--- src/rtl/prog_loader.sv ---
// Serial program loader: parses a count/words/checksum byte frame, writes 16-bit words
// into instruction memory and holds the cpu in reset until the image checks out.
module prog_loader #(
    parameter int ADDR_W  = 10,
    parameter int TIMEOUT = 100000
) (
    input  logic              CLK,
    input  logic              RST,
    input  logic              rx_valid,
    input  logic [7:0]        rx_data,
    input  logic              load_req,
    output logic              mem_we,
    output logic [ADDR_W-1:0] mem_addr,
    output logic [15:0]       mem_wdata,
    output logic              cpu_rst_n,
    output logic              done,
    output logic              err,
    output logic [1:0]        err_code
);
    localparam int                GAP_W     = $clog2(TIMEOUT + 1);
    localparam logic [16:0]       MAX_WORDS = 17'(2 ** ADDR_W);
    localparam logic [GAP_W-1:0]  GAP_LAST  = GAP_W'(TIMEOUT - 1);

    typedef enum logic [2:0] {CNT_HI, CNT_LO, DATA_HI, DATA_LO, CHECK, RUN, ERROR} state_t;

    state_t            state, state_nxt;
    logic [15:0]       cnt, cnt_nxt;
    logic [7:0]        hi, hi_nxt;
    logic [16:0]       idx, idx_nxt;
    logic [7:0]        sum, sum_nxt;
    logic [GAP_W-1:0]  gap, gap_nxt;
    logic              mem_we_nxt;
    logic [ADDR_W-1:0] mem_addr_nxt;
    logic [15:0]       mem_wdata_nxt;
    logic [1:0]        err_code_nxt;
    logic [16:0]       words, idx_inc;
    logic              timed;

    always_ff @(posedge CLK or negedge RST) begin
        if (!RST) begin
            state     <= CNT_HI;
            cnt       <= '0;
            hi        <= '0;
            idx       <= '0;
            sum       <= '0;
            gap       <= '0;
            mem_we    <= 1'b0;
            mem_addr  <= '0;
            mem_wdata <= '0;
            err_code  <= '0;
        end else begin
            state     <= state_nxt;
            cnt       <= cnt_nxt;
            hi        <= hi_nxt;
            idx       <= idx_nxt;
            sum       <= sum_nxt;
            gap       <= gap_nxt;
            mem_we    <= mem_we_nxt;
            mem_addr  <= mem_addr_nxt;
            mem_wdata <= mem_wdata_nxt;
            err_code  <= err_code_nxt;
        end
    end

    always_comb begin
        state_nxt     = state;
        cnt_nxt       = cnt;
        hi_nxt        = hi;
        idx_nxt       = idx;
        sum_nxt       = sum;
        gap_nxt       = gap;
        mem_we_nxt    = 1'b0;
        mem_addr_nxt  = mem_addr;
        mem_wdata_nxt = mem_wdata;
        err_code_nxt  = err_code;
        words         = {1'b0, cnt[15:8], rx_data};
        idx_inc       = idx + 17'd1;
        timed         = (state == CNT_LO) || (state == DATA_HI) ||
                        (state == DATA_LO) || (state == CHECK);

        // load_req outranks everything, including a byte arriving the same cycle
        if (load_req) begin
            state_nxt    = CNT_HI;
            sum_nxt      = '0;
            idx_nxt      = '0;
            gap_nxt      = '0;
            err_code_nxt = '0;
        end else begin
            if (rx_valid) begin
                gap_nxt = '0;
            end else if (timed) begin
                gap_nxt = gap + GAP_W'(1);
                if (gap == GAP_LAST) begin
                    state_nxt    = ERROR;
                    err_code_nxt = 2'd2;
                end
            end

            if (rx_valid) begin
                case (state)
                    CNT_HI: begin
                        cnt_nxt[15:8] = rx_data;
                        sum_nxt       = sum + rx_data;
                        state_nxt     = CNT_LO;
                    end
                    CNT_LO: begin
                        cnt_nxt = words[15:0];
                        sum_nxt = sum + rx_data;
                        idx_nxt = '0;
                        if (words > MAX_WORDS) begin
                            state_nxt    = ERROR;
                            err_code_nxt = 2'd3;
                        end else if (words == 17'd0) begin
                            state_nxt = CHECK;
                        end else begin
                            state_nxt = DATA_HI;
                        end
                    end
                    DATA_HI: begin
                        hi_nxt    = rx_data;
                        sum_nxt   = sum + rx_data;
                        state_nxt = DATA_LO;
                    end
                    DATA_LO: begin
                        sum_nxt       = sum + rx_data;
                        mem_we_nxt    = 1'b1;
                        mem_addr_nxt  = idx[ADDR_W-1:0];
                        mem_wdata_nxt = {hi, rx_data};
                        idx_nxt       = idx_inc;
                        state_nxt     = (idx_inc == {1'b0, cnt}) ? CHECK : DATA_HI;
                    end
                    CHECK: begin
                        if (rx_data == sum) begin
                            state_nxt = RUN;
                        end else begin
                            state_nxt    = ERROR;
                            err_code_nxt = 2'd1;
                        end
                    end
                    default: ;
                endcase
            end
        end
    end

    assign cpu_rst_n = (state == RUN);
    assign done      = (state == RUN);
    assign err       = (state == ERROR);
endmodule

--- config.mk ---
export PLATFORM = asap7
export DESIGN_NAME = prog_loader
export DESIGN_NICKNAME = d
export VERILOG_FILES = /design/src/rtl/prog_loader.sv
export SDC_FILE = /design/constraint.sdc
export NUM_CORES = 1
export LEC_CHECK = 0
export BUFFER_PORTS_ARGS = -buffer_cell BUFx2_ASAP7_75t_R
export CAP_MARGIN = 10
export CORE_ASPECT_RATIO = 1.75
export CORE_MARGIN = 1
export CORE_UTILIZATION = 35
export CORNER = TC
export CTS_CLUSTER_DIAMETER = 10
export DETAILED_ROUTE_END_ITERATION = 6
export MAX_ROUTING_LAYER = M5
export PLACE_DENSITY = 0.49
export SETUP_SLACK_MARGIN = 30.0
export SYNTH_ARGS = -nofsm -noshare
export SYNTH_HDL_FRONTEND = slang
export SYNTH_SLANG_ARGS = --single-unit
--- constraint.sdc ---
# times in ps, capacitances in fF
create_clock -name CLK -period 578 [get_ports CLK]
set_clock_uncertainty 10 [all_clocks]
set_input_delay 86.7 -clock CLK [delete_from_list [all_inputs] [get_ports CLK]]
set_output_delay 86.7 -clock CLK [all_outputs]
set_load 3 [all_outputs]
Word-level counts from Yosys, hierarchy flattened
Index checks and enable logic that the tools add are counted.

$add $sub $neg: 3. Order comparisons: 1. Equality and inequality tests: 9. Muxes and demuxes: 30. Bitwise operators: 1. Reductions and logical operators: 16.

Operator list (number): $mux W17 (5); $add A17 B1 Y17 const B (2); $pmux W17 S2 (1); $mux W3 (8); $mux W8 (3); $eq A17 B16 Y1 (1); $eq A17 B17 Y1 const B (1); $gt A16 B11 Y1 const B (1); $logic_not A16 Y1 (1); $mux W2 (8); $pmux W3 S5 (1); $reduce_and A3 Y1 (4); $eq A3 B3 Y1 const B (3); $add A8 B8 Y8 (1); $eq A8 B8 Y1 (1); $eq A3 B2 Y1 const B (2); $reduce_bool A3 Y1 (2); $pmux W2 S2 (1); $reduce_and A2 Y1 (2); $reduce_bool A2 Y1 (2); $reduce_or A4 Y1 (1); $eq A3 B1 Y1 const B (1); $logic_not A3 Y1 (1); $logic_or A1 B1 Y1 (3); 2 further kinds (4).

Register bits: 98.

Longest topological paths before layout
Gate-level depths: netlist of run 1.

Word-level depth: 10. Depth in mapped cells: 13. Mapped depth without buffers: 13.

Least setup slack after synthesis of run 1
OpenSTA, ideal clock, no wires.

Kind: input to register. From: input rx_data[0]. To: register sum[7]. Arrival: 401.8 ps. Slack: 145.1 ps. Cell stages on the path: 13. Buffers on the path: 0. Cells stage by stage: INVx1 -> NOR2x1 -> FAx1 -> FAx1 -> FAx1 -> INVx1 -> FAx1 -> INVx1 -> MAJx2 -> MAJx2 -> XNOR2x2 -> OR3x1 -> AND3x1.

Cells in the longest elaborated chain, start to end: 4.

RTL lines: start, declared (line 10) `input logic [7:0] rx_data,`; $add A8 B8 Y8; $mux W8; $mux W8 (line 99) `if (rx_valid) begin`; $mux W8 (line 82) `if (load_req) begin`; end signal, assigned (line 56) `sum <= sum_nxt;`; end, declared (line 30) `logic [7:0] sum, sum_nxt;`.

Every way passes these cells. The select of a mux whose other input is x is not followed. A chain may end at the register's enable or synchronous reset.

Final worst setup path of run 1
From: register sum[0]. To: register sum[7].

Cells in the longest elaborated chain, start to end: 4.

RTL lines (line): $add A8 B8 Y8; $mux W8; $mux W8 (99); $mux W8 (82).

Every way passes these cells. The select of a mux whose other input is x is not followed.

==> metrics.log, run 1 <==
INFO  metric status = completed
INFO  metric post_synth_top_cells = 98 x DFFASRHQNx1_ASAP7_75t_R, 69 x INVx1_ASAP7_75t_R, 53 x NAND2x1_ASAP7_75t_R
INFO  metric cellLeakagePower = between 50 and 60 nW
INFO  metric clkTransAtPathRegs = ~31 ps
INFO  metric ioPinCount = 44
INFO  metric final_max_slew_violation_count = 0
INFO  metric cts_buffer_depth = 2
INFO  metric layout-drive-gt1-share = 26.6%
INFO  metric totalWireLength = between 1500 and 2000 um
INFO  metric cts_tree = done
INFO  metric ctsHoldBuffers = 0
INFO  metric worst-path-max-fanout = 4
INFO  metric final-hold-violation-count = 0
INFO  metric timing.critical_path.to_type = flip-flop
INFO  metric numClockSinks = 98
INFO  metric regArea = roughly 37 um^2
INFO  metric area_added_between_synthesis_and_finish = 13.4%
INFO  metric finalCriticalPeriod = between 400 and 500 ps
INFO  metric m4WireLength = ~86 um
INFO  metric synth_most_common_cell = DFFASRHQNx1_ASAP7_75t_R
INFO  metric synth_warnings = 1
INFO  metric slew_headroom = 22.4%
INFO  metric instances_no_fill = 824
INFO  metric drt_iter0_markers = approximately 140
INFO  metric setup_repair_after_global_routing_missed_its_margin = false
INFO  metric cts-resized-gates = 0
INFO  metric peakVddDrop = between 1000 and 1500 uV
INFO  metric holdPathStages = 2
INFO  metric leading_cell_types_by_total_area_after_synthesis = DFFASRHQNx1_ASAP7_75t_R 46%, NAND2x1_ASAP7_75t_R 5.7%, OA21x2_ASAP7_75t_R 5.6%
INFO  metric die_x = around 13 um
INFO  metric dp_hpwl = about 1200 um
INFO  metric coreArea = roughly 230 um^2
INFO  metric numCtsBuffers = 9
INFO  metric routed_length_on_m2 = a little over 600 um
INFO  metric overflow = 0
INFO  metric ant_nets = 0
INFO  metric h-tree-depth = 3
INFO  metric avgViaCountPerCell = between 6 and 7
INFO  metric detailedRoute.firstPassIterationCount = 3
INFO  metric clk_root_buffer_cell = BUFx4_ASAP7_75t_R
INFO  metric die_area = a little under 300 um^2
INFO  metric cts_post_setup_buffers_inserted = 0
INFO  metric aggregate_global_route_resource_usage = 9.48%
INFO  metric fin_tns_setup = 0 ps
INFO  metric worst_setup_path_start_kind = flip-flop
INFO  metric worst_hold_path_type = in2reg
INFO  metric postSynth.topFlopCell = DFFASRHQNx1_ASAP7_75t_R
INFO  metric initial_utilization = roughly 35%
INFO  metric post_synth_instance_area = 80.9 um^2
INFO  metric max_cap_violations = 0
INFO  metric synth_top_cell_area_share = 45.9%
INFO  metric place_inst = about 810
INFO  metric post_synth_inst_count = 550
INFO  metric multi_input_area = about 38 um^2
INFO  metric routedWlPerCell = 2.02 um
INFO  metric synth.largest_area_cell = DFFASRHQNx1_ASAP7_75t_R
INFO  metric grt_pass1_vias = about 5100
INFO  metric global_route_wire_length_before_repair = about 2700 um
INFO  metric die_y = 22.1 um
INFO  metric dr_drc_count = 0
INFO  metric clkLatencyLatePin = 69 ps
INFO  metric placement_rows = 74
INFO  metric fillerInstances = approximately 1200
INFO  metric fin_nets = between 600 and 700
INFO  metric hold-worst-slack = about 37 ps
INFO  metric achievable-frequency = 2.37 GHz
INFO  metric pin_count_of_the_biggest_net_entering_global_routing = approximately 70
INFO  metric async_s_r_ff_share_synth = between 90% and 100%
INFO  metric synthDistinctLibCells = 42
INFO  metric weighted_congestion_at_the_end_of_routability_driven_global_placement = roughly 0.56
INFO  metric critPathArrivalTime = 463 ps
INFO  metric timing.final.crit_share = approximately three quarters
INFO  metric critical_path_required = 618 ps
INFO  metric synth.avg_cell_area = approximately 0.15 um^2
INFO  metric via_count_of_the_routed_design = between 5000 and 6000
INFO  metric seq_area_frac_synth = 45.9%
INFO  metric synth-seq-cells = between 90 and 100
INFO  metric reg2reg_depth = 12
INFO  metric io_buffer_count = 43
INFO  metric finalSetupViolations = 0
INFO  metric pwr_density_cell = about 6000 nW/um^2
INFO  metric insertedDiodeCount = 0
INFO  metric worst_pin_slew = ~250 ps
INFO  metric routed-wl-m3 = around 920 um
INFO  metric setup_cp_type = reg2reg
[cells by family (layout without fill, tap and decap cells)]
family	after synthesis	in the layout	synth area share [%]
DFF	98	98	45.9
AOI/OAI and AO/OA	123	123	16.9
other	1	98	0.0541
xor gates and xnor gates	39	39	7.79
and+or+nand+nor	178	178	20.5
adders and majority gates	7	7	1.59
buffers and inverters	104	133	7.26
[area by class of cell]
cell class / instances / share of cell area [%]
multi-input cells: 347 / 41.2
clock inverters: 4 / 0.334
inverters: 70 / 3.35
well taps: 148 / 4.71
tie cells: 98 / 4.67
flip-flops and latches: 98 / 40.5
repair buffers: 47 / 3.81
clock buffers: 12 / 1.38
[flip-flops by register name, summed over array words and instances (netlist names)]
signal     cells
gap           17
cnt           16
mem_wdata     16
sum            8
hi             8
err_code       2
state          3
idx           17
mem_we         1
mem_addr      10
[routing by layer]
layer | track usage (%) | up-vias | part of all wire, %
M1 | - | 1963 | -
M2 | 14.9 | 3077 | 37
M3 | 16.0 | 182 | 55
M4 | 1.89 | 33 | 5.2
M5 | 2.53 | 0 | 2.8
M6 | - | 0 | 0
M7 | - | - | 0
[placed cells by master, fill, tap and decap left out, drive strengths merged]
cell type,count
OR4,18
AND4,5
DFFASRHQN,98
NOR3,1
OAI22,8
AO32,2
AND5,3
NAND2,53
TIEHI,98
XNOR2,20
AOI211,1
AO221,4
NAND3,1
OR5,8
AO21,30
OAI21,18
AO22,4
OA31,1
INV,74
OA211,2
OR3,23
MAJ,2
AOI221,2
FA,5
AOI21,6
XOR2,19
AND3,24
AND2,16
OA21,44
NOR2,17
OR2,9
AO31,1
BUF,59
[worst max-delay path, stage by stage, from the launching register on]
cell and delay (ps):
DFFASRHQNx1_ASAP7_75t_R 78, NOR2x1_ASAP7_75t_R 25, FAx1_ASAP7_75t_R 33, FAx1_ASAP7_75t_R 33, FAx1_ASAP7_75t_R 29, INVx1_ASAP7_75t_R 18
FAx1_ASAP7_75t_R 23, INVx1_ASAP7_75t_R 23, MAJx2_ASAP7_75t_R 32, MAJx2_ASAP7_75t_R 28, XNOR2x2_ASAP7_75t_R 30, OR3x1_ASAP7_75t_R 17
AND3x1_ASAP7_75t_R 24
[per-stage QoR]
| stage | setup slack [ps] | util (%) | instance area (um^2) | power (mW) |
|---|---|---|---|---|
| floorplan | 145 | - | 85.1 | 0.399 |
| global placement | 96.7 | 39.4 | 90.1 | 0.442 |
| detailed placement | 93.9 | 39.4 | 90.1 | 0.443 |
| CTS | 154 | 40.1 | 91.7 | 0.554 |
| global route | 142 | 40.1 | 91.7 | 0.572 |
| finish | 156 | 40.1 | 91.7 | 0.548 |
[final timing paths]
path	startpoint	end	slack, ps
max reg2reg	sum[0]	sum[7]	156
min	rx_data[2]	cnt[2]	37
max	sum[0]	sum[7]	156
min reg2reg	mem_addr[7]	mem_addr[7]	47
max in group asynchronous	RST	gap[12]	390
min in group asynchronous	RST	mem_we	39
[power by group]
| group | switching, mW | total (mW) | internal [mW] | leakage (nW) |
|---|---|---|---|---|
| logic | 0.0965 | 0.195 | 0.0981 | 39.6 |
| clock network | 0.0698 | 0.112 | 0.0417 | 1.85 |
| registers | 0.0303 | 0.242 | 0.211 | 16.0 |
(Power assumes the default switching activity.)
==> run 2: changes to the inputs <==
--- a/config.mk
+++ b/config.mk
@@ -14,7 +14,7 @@
 export CTS_CLUSTER_DIAMETER = 10
 export DETAILED_ROUTE_END_ITERATION = 6
 export MAX_ROUTING_LAYER = M5
-export PLACE_DENSITY = 0.49
+export PLACE_DENSITY = 0.51
 export SETUP_SLACK_MARGIN = 30.0
 export SYNTH_ARGS = -nofsm -noshare
 export SYNTH_HDL_FRONTEND = slang
==> constraint.sdc (replaced) <==
# times in ps, capacitances in fF
create_clock -name CLK -period 340 [get_ports CLK]
set_clock_uncertainty 10 [all_clocks]
set_input_delay 51 -clock CLK [delete_from_list [all_inputs] [get_ports CLK]]
set_output_delay 51 -clock CLK [all_outputs]
set_load 3 [all_outputs]
==> metrics.log, run 2 (synthesis gave the netlist of run 1 again) <==
INFO  metric worst_pin_slew = 123 ps (-126 ps)
INFO  metric detailedRoute.firstPassIterationCount = 3 (unchanged)
INFO  metric utilization = 43.8% (+3.7 points)
INFO  metric grt_pass1_vias = 5385 (+5.6%)
INFO  metric slew_headroom = 61.6% (+39 points)
INFO  metric worst_setup_sp = sum[0]
INFO  metric timing.critical_path.to_type = flip-flop
INFO  metric via_count_of_the_routed_design = 5554 (+5.7%)
INFO  metric failed_checks = negative setup slack
INFO  metric cts_tree = done
INFO  metric clkLatencyLatePin = 69 ps (about the same)
INFO  metric path_delay_family = adder cells
INFO  metric timing.final.crit_share = 116% (+43 points)
INFO  metric critical_path.endpoint = sum[7]
INFO  metric worst-path-stages = 12 (unchanged)
INFO  metric critical_path_required = 383 ps (-236 ps)
INFO  metric numClockSinks = 98 (unchanged)
INFO  metric totalWireLength = 1750 um (+5.2%)
INFO  metric m4WireLength = 81 um (-5.8%)
INFO  metric hold_path_startpoint = rx_data[1]
INFO  metric critical_path.n_buffers_inverters = 2 (unchanged)
INFO  metric final_max_slew_violation_count = 0 (unchanged)
INFO  metric clk_root_buffer_cell = BUFx4_ASAP7_75t_R
INFO  metric initial_utilization = 35.4% (unchanged)
INFO  metric setup_repair_after_global_routing_missed_its_margin = true
INFO  metric global_route_wire_length_before_repair = 2780 um (+4.0%)
INFO  metric max_cap_violations = 0 (unchanged)
INFO  metric numCtsBuffers = 9 (unchanged)
INFO  metric finalSetupViolations = 3 (+3)
INFO  metric worst-path-max-fanout = 2 (-2)
INFO  metric io_buffer_count = 43 (unchanged)
INFO  metric finalCriticalPeriod = 395 ps (-26.9 ps)
INFO  metric setup_cp_type = reg2reg
INFO  metric rr_endpoint = sum[7]
INFO  metric coreArea = 229 um^2 (unchanged)
INFO  metric pwr_density_cell = 9680 nW/um^2 (+62%)
INFO  metric dp_hpwl = 1270 um (+5.8%)
INFO  metric routed_length_on_m2 = 619 um (+1.5%)
INFO  metric final-hold-violation-count = 0 (unchanged)
INFO  metric aggregate_global_route_resource_usage = 9.88% (+0.40 points)
INFO  metric worst_setup_path_start_kind = flip-flop
INFO  metric placement_rows = 74 (unchanged)
INFO  metric achievable-frequency = 2.53 GHz (+6.8%)
INFO  metric weighted_congestion_at_the_end_of_routability_driven_global_placement = 0.550 (-1.1%)
INFO  metric cellLeakagePower = 74.9 nW (+30%)
INFO  metric r2r_setup_slack = -55 ps (-211 ps)
INFO  metric layout-drive-gt1-share = 35.2% (+8.6 points)
INFO  metric reg2reg_depth = 12 (unchanged)
INFO  metric worst_hold_path_type = in2reg
INFO  metric leading_cell_types_in_the_layout_fill_and_taps_excluded = 98 x DFFASRHQNx1_ASAP7_75t_R, 98 x TIEHIx1_ASAP7_75t_R, 67 x INVx1_ASAP7_75t_R
INFO  metric h-tree-depth = 3 (unchanged)
INFO  metric cts_buffer_depth = 2 (unchanged)
INFO  metric pin_count_of_the_biggest_net_entering_global_routing = 37 (-48%)
INFO  metric slowest_stage = DFFASRHQNx1_ASAP7_75t_R
INFO  metric routedWlPerCell = 1.94 um (-3.8%)
INFO  metric placed_area = 94.3 um^2 (+4.6%)
INFO  metric critical_path.reg2reg.startpoint = sum[0]
INFO  metric routed-wl-m3 = 1000 um (+9.1%)
INFO  metric die_x = 13.5 um (unchanged)
INFO  metric status = finished, violations left
INFO  metric dr_drc_count = 0 (unchanged)
INFO  metric die_area = 298 um^2 (unchanged)
INFO  metric max_stage_delay = 66 ps (-12 ps)
INFO  metric insertedDiodeCount = 0 (unchanged)
INFO  metric cpMostUsedCell = FAx1_ASAP7_75t_R
INFO  metric overflow = 0 (unchanged)
INFO  metric worstPathCellList = NOR2x1 -> FAx1 -> FAx1 -> FAx1 -> INVx1 -> FAx1 -> INVx1 -> MAJx2 -> MAJx2 -> XNOR2x2 -> OR3x1 -> AND3x1
INFO  metric fin_nets = 765 (+11%)
INFO  metric ioPinCount = 44 (unchanged)
INFO  metric avgViaCountPerCell = 6.16 (-3.3%)
INFO  metric post_route_cell_area = 100 um^2 (+9.3%)
INFO  metric critPathArrivalTime = 438 ps (-25 ps)
INFO  metric postLayoutSetupSlackWorst = -55.3 ps (-211 ps)
INFO  metric top_regs = gap x17, idx x17
INFO  metric ant_nets = 0 (unchanged)
INFO  metric clkTransAtPathRegs = 27 ps (-4 ps)
INFO  metric area_added_between_synthesis_and_finish = 24.0%
INFO  metric drt_iter0_markers = 123 (-12%)
INFO  metric peakVddDrop = 2500 uV (+100%)
INFO  metric die_y = 22.1 um (unchanged)
[run 2: layout make-up]
| type | count | area, um^2 |
|---|---|---|
| inverters | 70 | 3.13 |
| flip-flops and latches | 98 | 37.1 |
| clock inverters | 3 | 0.233 |
| well taps | 148 | 4.32 |
| repair inverters | 2 | 0.131 |
| tie cells | 98 | 4.29 |
| repair buffers | 122 | 11.0 |
| clock buffers | 13 | 1.65 |
| multi-input cells | 347 | 38.4 |
| fillers | 1177 | 128 |
[run 2: metrics by stage]
step | hold slack [ps] | std cells | worst slack [ps] | power (mW) | setup TNS [ps]
2_1_floorplan | 19.8 | 647 | -61.2 | 0.679 | -93.7
3_3_place_gp | 48.9 | 853 | -67.2 | 0.761 | -151
3_5_place_dp | 49.4 | 853 | -74.8 | 0.765 | -177
4_1_cts | 1.72 | 887 | -57.4 | 0.979 | -123
5_1_grt | 0.862 | 901 | -68.4 | 1.01 | -156
6_report | 6.93 | 901 | -55.3 | 0.970 | -117
[run 2: what timing repair did]
action | CTS | global route
cloned | 2 | 1
setup endpoints to repair | 39 | 38
resized for setup | 22 | 11
setup buffers | 12 | 13
hold endpoints to repair | 37 | 0
pin swaps | 14 | 15
hold buffers | 4 | 0
[run 2: how the worst min path moves through the flow]
stage	end	slack, ps	depth (start not counted)
floorplan	cnt[0]	20	0
global placement	mem_addr[7]	49	1
detailed placement	mem_addr[7]	49	1
CTS	sum[1]	2	3
global route	sum[1]	0.9	3
finish	sum[1]	7	3
[run 2: routing by layer]
| layer | vias up | share of wire, % | GRT usage [%] |
|---|---|---|---|
| M5 | 0 | 2.5 | 2.53 |
| M1 | 2117 | - | - |
| M3 | 188 | 57 | 17.6 |
| M6 | 0 | 0 | - |
| M7 | - | 0 | - |
| M4 | 38 | 4.6 | 1.73 |
| M2 | 3211 | 35 | 14.7 |
[run 2: worst reg2reg max path, stage by stage, from the launching register on]
cell and delay [ps]:
DFFASRHQNx1_ASAP7_75t_R 66, NOR2x1_ASAP7_75t_R 20, FAx1_ASAP7_75t_R 33, FAx1_ASAP7_75t_R 32, FAx1_ASAP7_75t_R 29, INVx1_ASAP7_75t_R 18
FAx1_ASAP7_75t_R 23, INVx1_ASAP7_75t_R 18, MAJx2_ASAP7_75t_R 31, MAJx2_ASAP7_75t_R 28, XNOR2x2_ASAP7_75t_R 31, OR3x1_ASAP7_75t_R 17
AND3x1_ASAP7_75t_R 24
[run 2: power breakdown]
part	switching, mW	internal, mW	total (mW)
logic	0.173	0.181	0.354
registers	0.0467	0.359	0.406
clock network	0.116	0.0933	0.210
==> run 3: changes to the inputs <==
--- a/config.mk
+++ b/config.mk
@@ -9,12 +9,12 @@
 export CAP_MARGIN = 10
 export CORE_ASPECT_RATIO = 1.75
 export CORE_MARGIN = 1
-export CORE_UTILIZATION = 35
+export CORE_UTILIZATION = 40
 export CORNER = TC
 export CTS_CLUSTER_DIAMETER = 10
 export DETAILED_ROUTE_END_ITERATION = 6
 export MAX_ROUTING_LAYER = M5
-export PLACE_DENSITY = 0.51
+export PLACE_DENSITY = 0.57
 export SETUP_SLACK_MARGIN = 30.0
 export SYNTH_ARGS = -nofsm -noshare
 export SYNTH_HDL_FRONTEND = slang
==> metrics.log, run 3 (synthesis gave the netlist of run 1 again) <==
INFO  metric holdPathStages = 2 (-1)
INFO  metric global_route_wire_length_before_repair = 2710 um (-2.4%)
INFO  metric setup_cp_type = reg2reg
INFO  metric grt_pass1_vias = 5403 (+0.33%)
INFO  metric finalSetupViolations = 3 (unchanged)
INFO  metric coreArea = 199 um^2 (-13%)
INFO  metric critPathArrivalTime = 437 ps (about the same)
INFO  metric die_area = 265 um^2 (-11%)
INFO  metric pin_count_of_the_biggest_net_entering_global_routing = 45 (+22%)
INFO  metric slew_headroom = 48.7% (-13 points)
INFO  metric max_cap_violations = 0 (unchanged)
INFO  metric ant_nets = 0 (unchanged)
INFO  metric io_buffer_count = 43 (unchanged)
INFO  metric worst-path-max-fanout = 2 (unchanged)
INFO  metric postLayoutSetupSlackWorst = -55.3 ps (+0.0856 ps)
INFO  metric fin_nets = 763 (-0.26%)
INFO  metric dp_hpwl = 1260 um (-0.78%)
INFO  metric max_stage_delay = 67 ps (about the same)
INFO  metric insertedDiodeCount = 0 (unchanged)
INFO  metric totalPowerFinal = 0.972 mW (+0.15%)
INFO  metric worst_hold_path_type = in2reg
INFO  metric weighted_congestion_at_the_end_of_routability_driven_global_placement = 0.553 (+0.51%)
INFO  metric die_y = 20.8 um (-5.9%)
INFO  metric detailedRoute.firstPassIterationCount = 3 (unchanged)
INFO  metric cts_buffer_depth = 2 (unchanged)
INFO  metric worstHoldEndpoint = cnt[7]
INFO  metric worst_pin_slew = 164 ps (+41.2 ps)
INFO  metric clk_root_buffer_cell = BUFx4_ASAP7_75t_R
INFO  metric pwr_density_cell = 9570 nW/um^2 (-1.1%)
INFO  metric cellLeakagePower = 78.8 nW (+5.2%)
INFO  metric r2r_setup_slack = -55 ps (about the same)
INFO  metric cts_tree = done
INFO  metric achievable-frequency = 2.53 GHz (about the same)
INFO  metric top_regs = gap x17, idx x17
INFO  metric placement_rows = 69 (-6.8%)
INFO  metric critical_path_required = 382 ps (about the same)
INFO  metric drt_iter0_markers = 139 (+13%)
INFO  metric totalWireLength = 1720 um (-1.9%)
INFO  metric layout-drive-gt1-share = 35.8% (+0.63 points)
INFO  metric hold-worst-slack = 6.90 ps (-0.0388 ps)
INFO  metric h-tree-depth = 3 (unchanged)
INFO  metric avgViaCountPerCell = 6.34 (+2.9%)
INFO  metric utilization = 51.0% (+7.2 points)
INFO  metric peakVddDrop = 3450 uV (+38%)
INFO  metric setup_repair_after_global_routing_missed_its_margin = true
INFO  metric aggregate_global_route_resource_usage = 10.3% (+0.47 points)
INFO  metric die_x = 12.7 um (-5.5%)
INFO  metric hold_path_startpoint = rx_data[7]
INFO  metric dr_drc_count = 0 (unchanged)
INFO  metric clkLatencyLatePin = 69 ps (about the same)
INFO  metric timing.critical_path.to_type = flip-flop
INFO  metric routedWlPerCell = 1.93 um (-0.62%)
INFO  metric finalCriticalPeriod = 395 ps (-0.0856 ps)
INFO  metric clkTransAtPathRegs = 32 ps (+5 ps)
INFO  metric initial_utilization = 40.6% (+5.2 points)
INFO  metric fillerInstances = 1038 (-12%)
INFO  metric area_added_between_synthesis_and_finish = 25.6%
INFO  metric numCtsBuffers = 9 (unchanged)
INFO  metric slowest_stage = DFFASRHQNx1_ASAP7_75t_R
INFO  metric final_max_slew_violation_count = 0 (unchanged)
INFO  metric numClockSinks = 98 (unchanged)
INFO  metric rr_endpoint = sum[7]
INFO  metric reg2reg_depth = 12 (unchanged)
INFO  metric via_count_of_the_routed_design = 5639 (+1.5%)
INFO  metric ioPinCount = 44 (unchanged)
INFO  metric timing.final.crit_share = 116% (about the same)
INFO  metric status = finished, violations left
INFO  metric leading_cell_types_in_the_layout_fill_and_taps_excluded = 98 x DFFASRHQNx1_ASAP7_75t_R, 98 x TIEHIx1_ASAP7_75t_R, 66 x INVx1_ASAP7_75t_R
INFO  metric worst_setup_path_start_kind = flip-flop
INFO  metric overflow = 0 (unchanged)
INFO  metric final-hold-violation-count = 0 (unchanged)
INFO  metric failed_checks = negative setup slack
INFO  metric cpMostUsedCell = FAx1_ASAP7_75t_R
INFO  metric worstPathCellList = NOR2x1 -> FAx1 -> FAx1 -> FAx1 -> INVx1 -> FAx1 -> INVx1 -> MAJx2 -> MAJx2 -> XNOR2x2 -> OR3x1 -> AND3x1
INFO  metric critical_path.reg2reg.startpoint = sum[0]
-- run 3: changes by cell type in the layout (fill, tap and decap cells not counted), moves of 2 or more --
cell                 delta
AO22x1_ASAP7_75t_R      -2
AO22x2_ASAP7_75t_R      +2
BUFx12f_ASAP7_75t_R     +6
BUFx2_ASAP7_75t_R       -2
BUFx3_ASAP7_75t_R       -5
BUFx8_ASAP7_75t_R       -2
INVx3_ASAP7_75t_R       -2
INVx5_ASAP7_75t_R       +3
NAND2x1_ASAP7_75t_R     -2
NAND2x2_ASAP7_75t_R     +2
-- run 3: final cells by class --
class                   count  area, um^2  area share [%]
inverters                  70        3.18            3.13
clock inverters             5       0.948           0.933
repair buffers            121        12.0            11.8
flip-flops and latches     98        37.1            36.6
clock buffers              11        1.30            1.28
well taps                 138        4.02            3.96
multi-input cells         347        38.6            38.0
tie cells                  98        4.29            4.22
repair inverters            1       0.102           0.100
-- run 3: worst max-delay path by stage --
stage                    start      to  slack (ps)
floorplan               sum[0]  sum[7]         -61
global placement    rx_data[0]  sum[7]         -66
detailed placement  rx_data[0]  sum[7]         -75
CTS                     sum[0]  sum[7]         -57
global route            sum[0]  sum[7]         -71
finish                  sum[0]  sum[7]         -55
-- run 3: where the power goes --
group / leakage, nW / total (mW) / switching (mW) / internal, mW
Sequential: 16.0 / 0.406 / 0.0472 / 0.359
Combinational: 60.6 / 0.359 / 0.176 / 0.183
Clock: 2.27 / 0.207 / 0.126 / 0.0801
-- run 3: through the flow --
step	setup slack, ps	instances	TNS, ps	instance area [um^2]
finish	-55.3	889	-116	102
global route	-70.8	889	-165	102
CTS	-57.3	882	-120	99.2
detailed placement	-75.1	845	-175	94.3
global placement	-66.0	845	-148	94.3
floorplan	-61.2	647	-93.7	85.3
-- run 3: per-layer routing --
metal  share of wire, %  vias to the layer above  global-route usage (%)  routed length, um
M7                    0                        -                       -                  0
M6                    0                        0                       -                  0
M5                  2.6                        0                    2.37                 44
M4                  4.3                       38                    1.37                 74
M3                   59                      191                    19.1               1020
M2                   34                     3298                    15.3                581
M1                    -                     2112                       -                  -
-- run 3: worst max-delay path: cells and delay by family (launching register included) --
family | cells | cell delay, ps
adder cells (fa/ha/maj) | 6 | 174
flip-flops | 1 | 67
AND/OR/NAND/NOR | 3 | 61
buffers and inverters | 2 | 37
XOR/XNOR | 1 | 30
-- run 3: timing repair --
item                                   in CTS  in global routing
setup endpoints to repair                  41                 33
pin swaps                                  20                 25
setup buffers                              18                  4
hold buffers                                1                  1
cloned                                      2                  2
resized for setup                          19                 39
endpoints found under the hold margin      42                  2
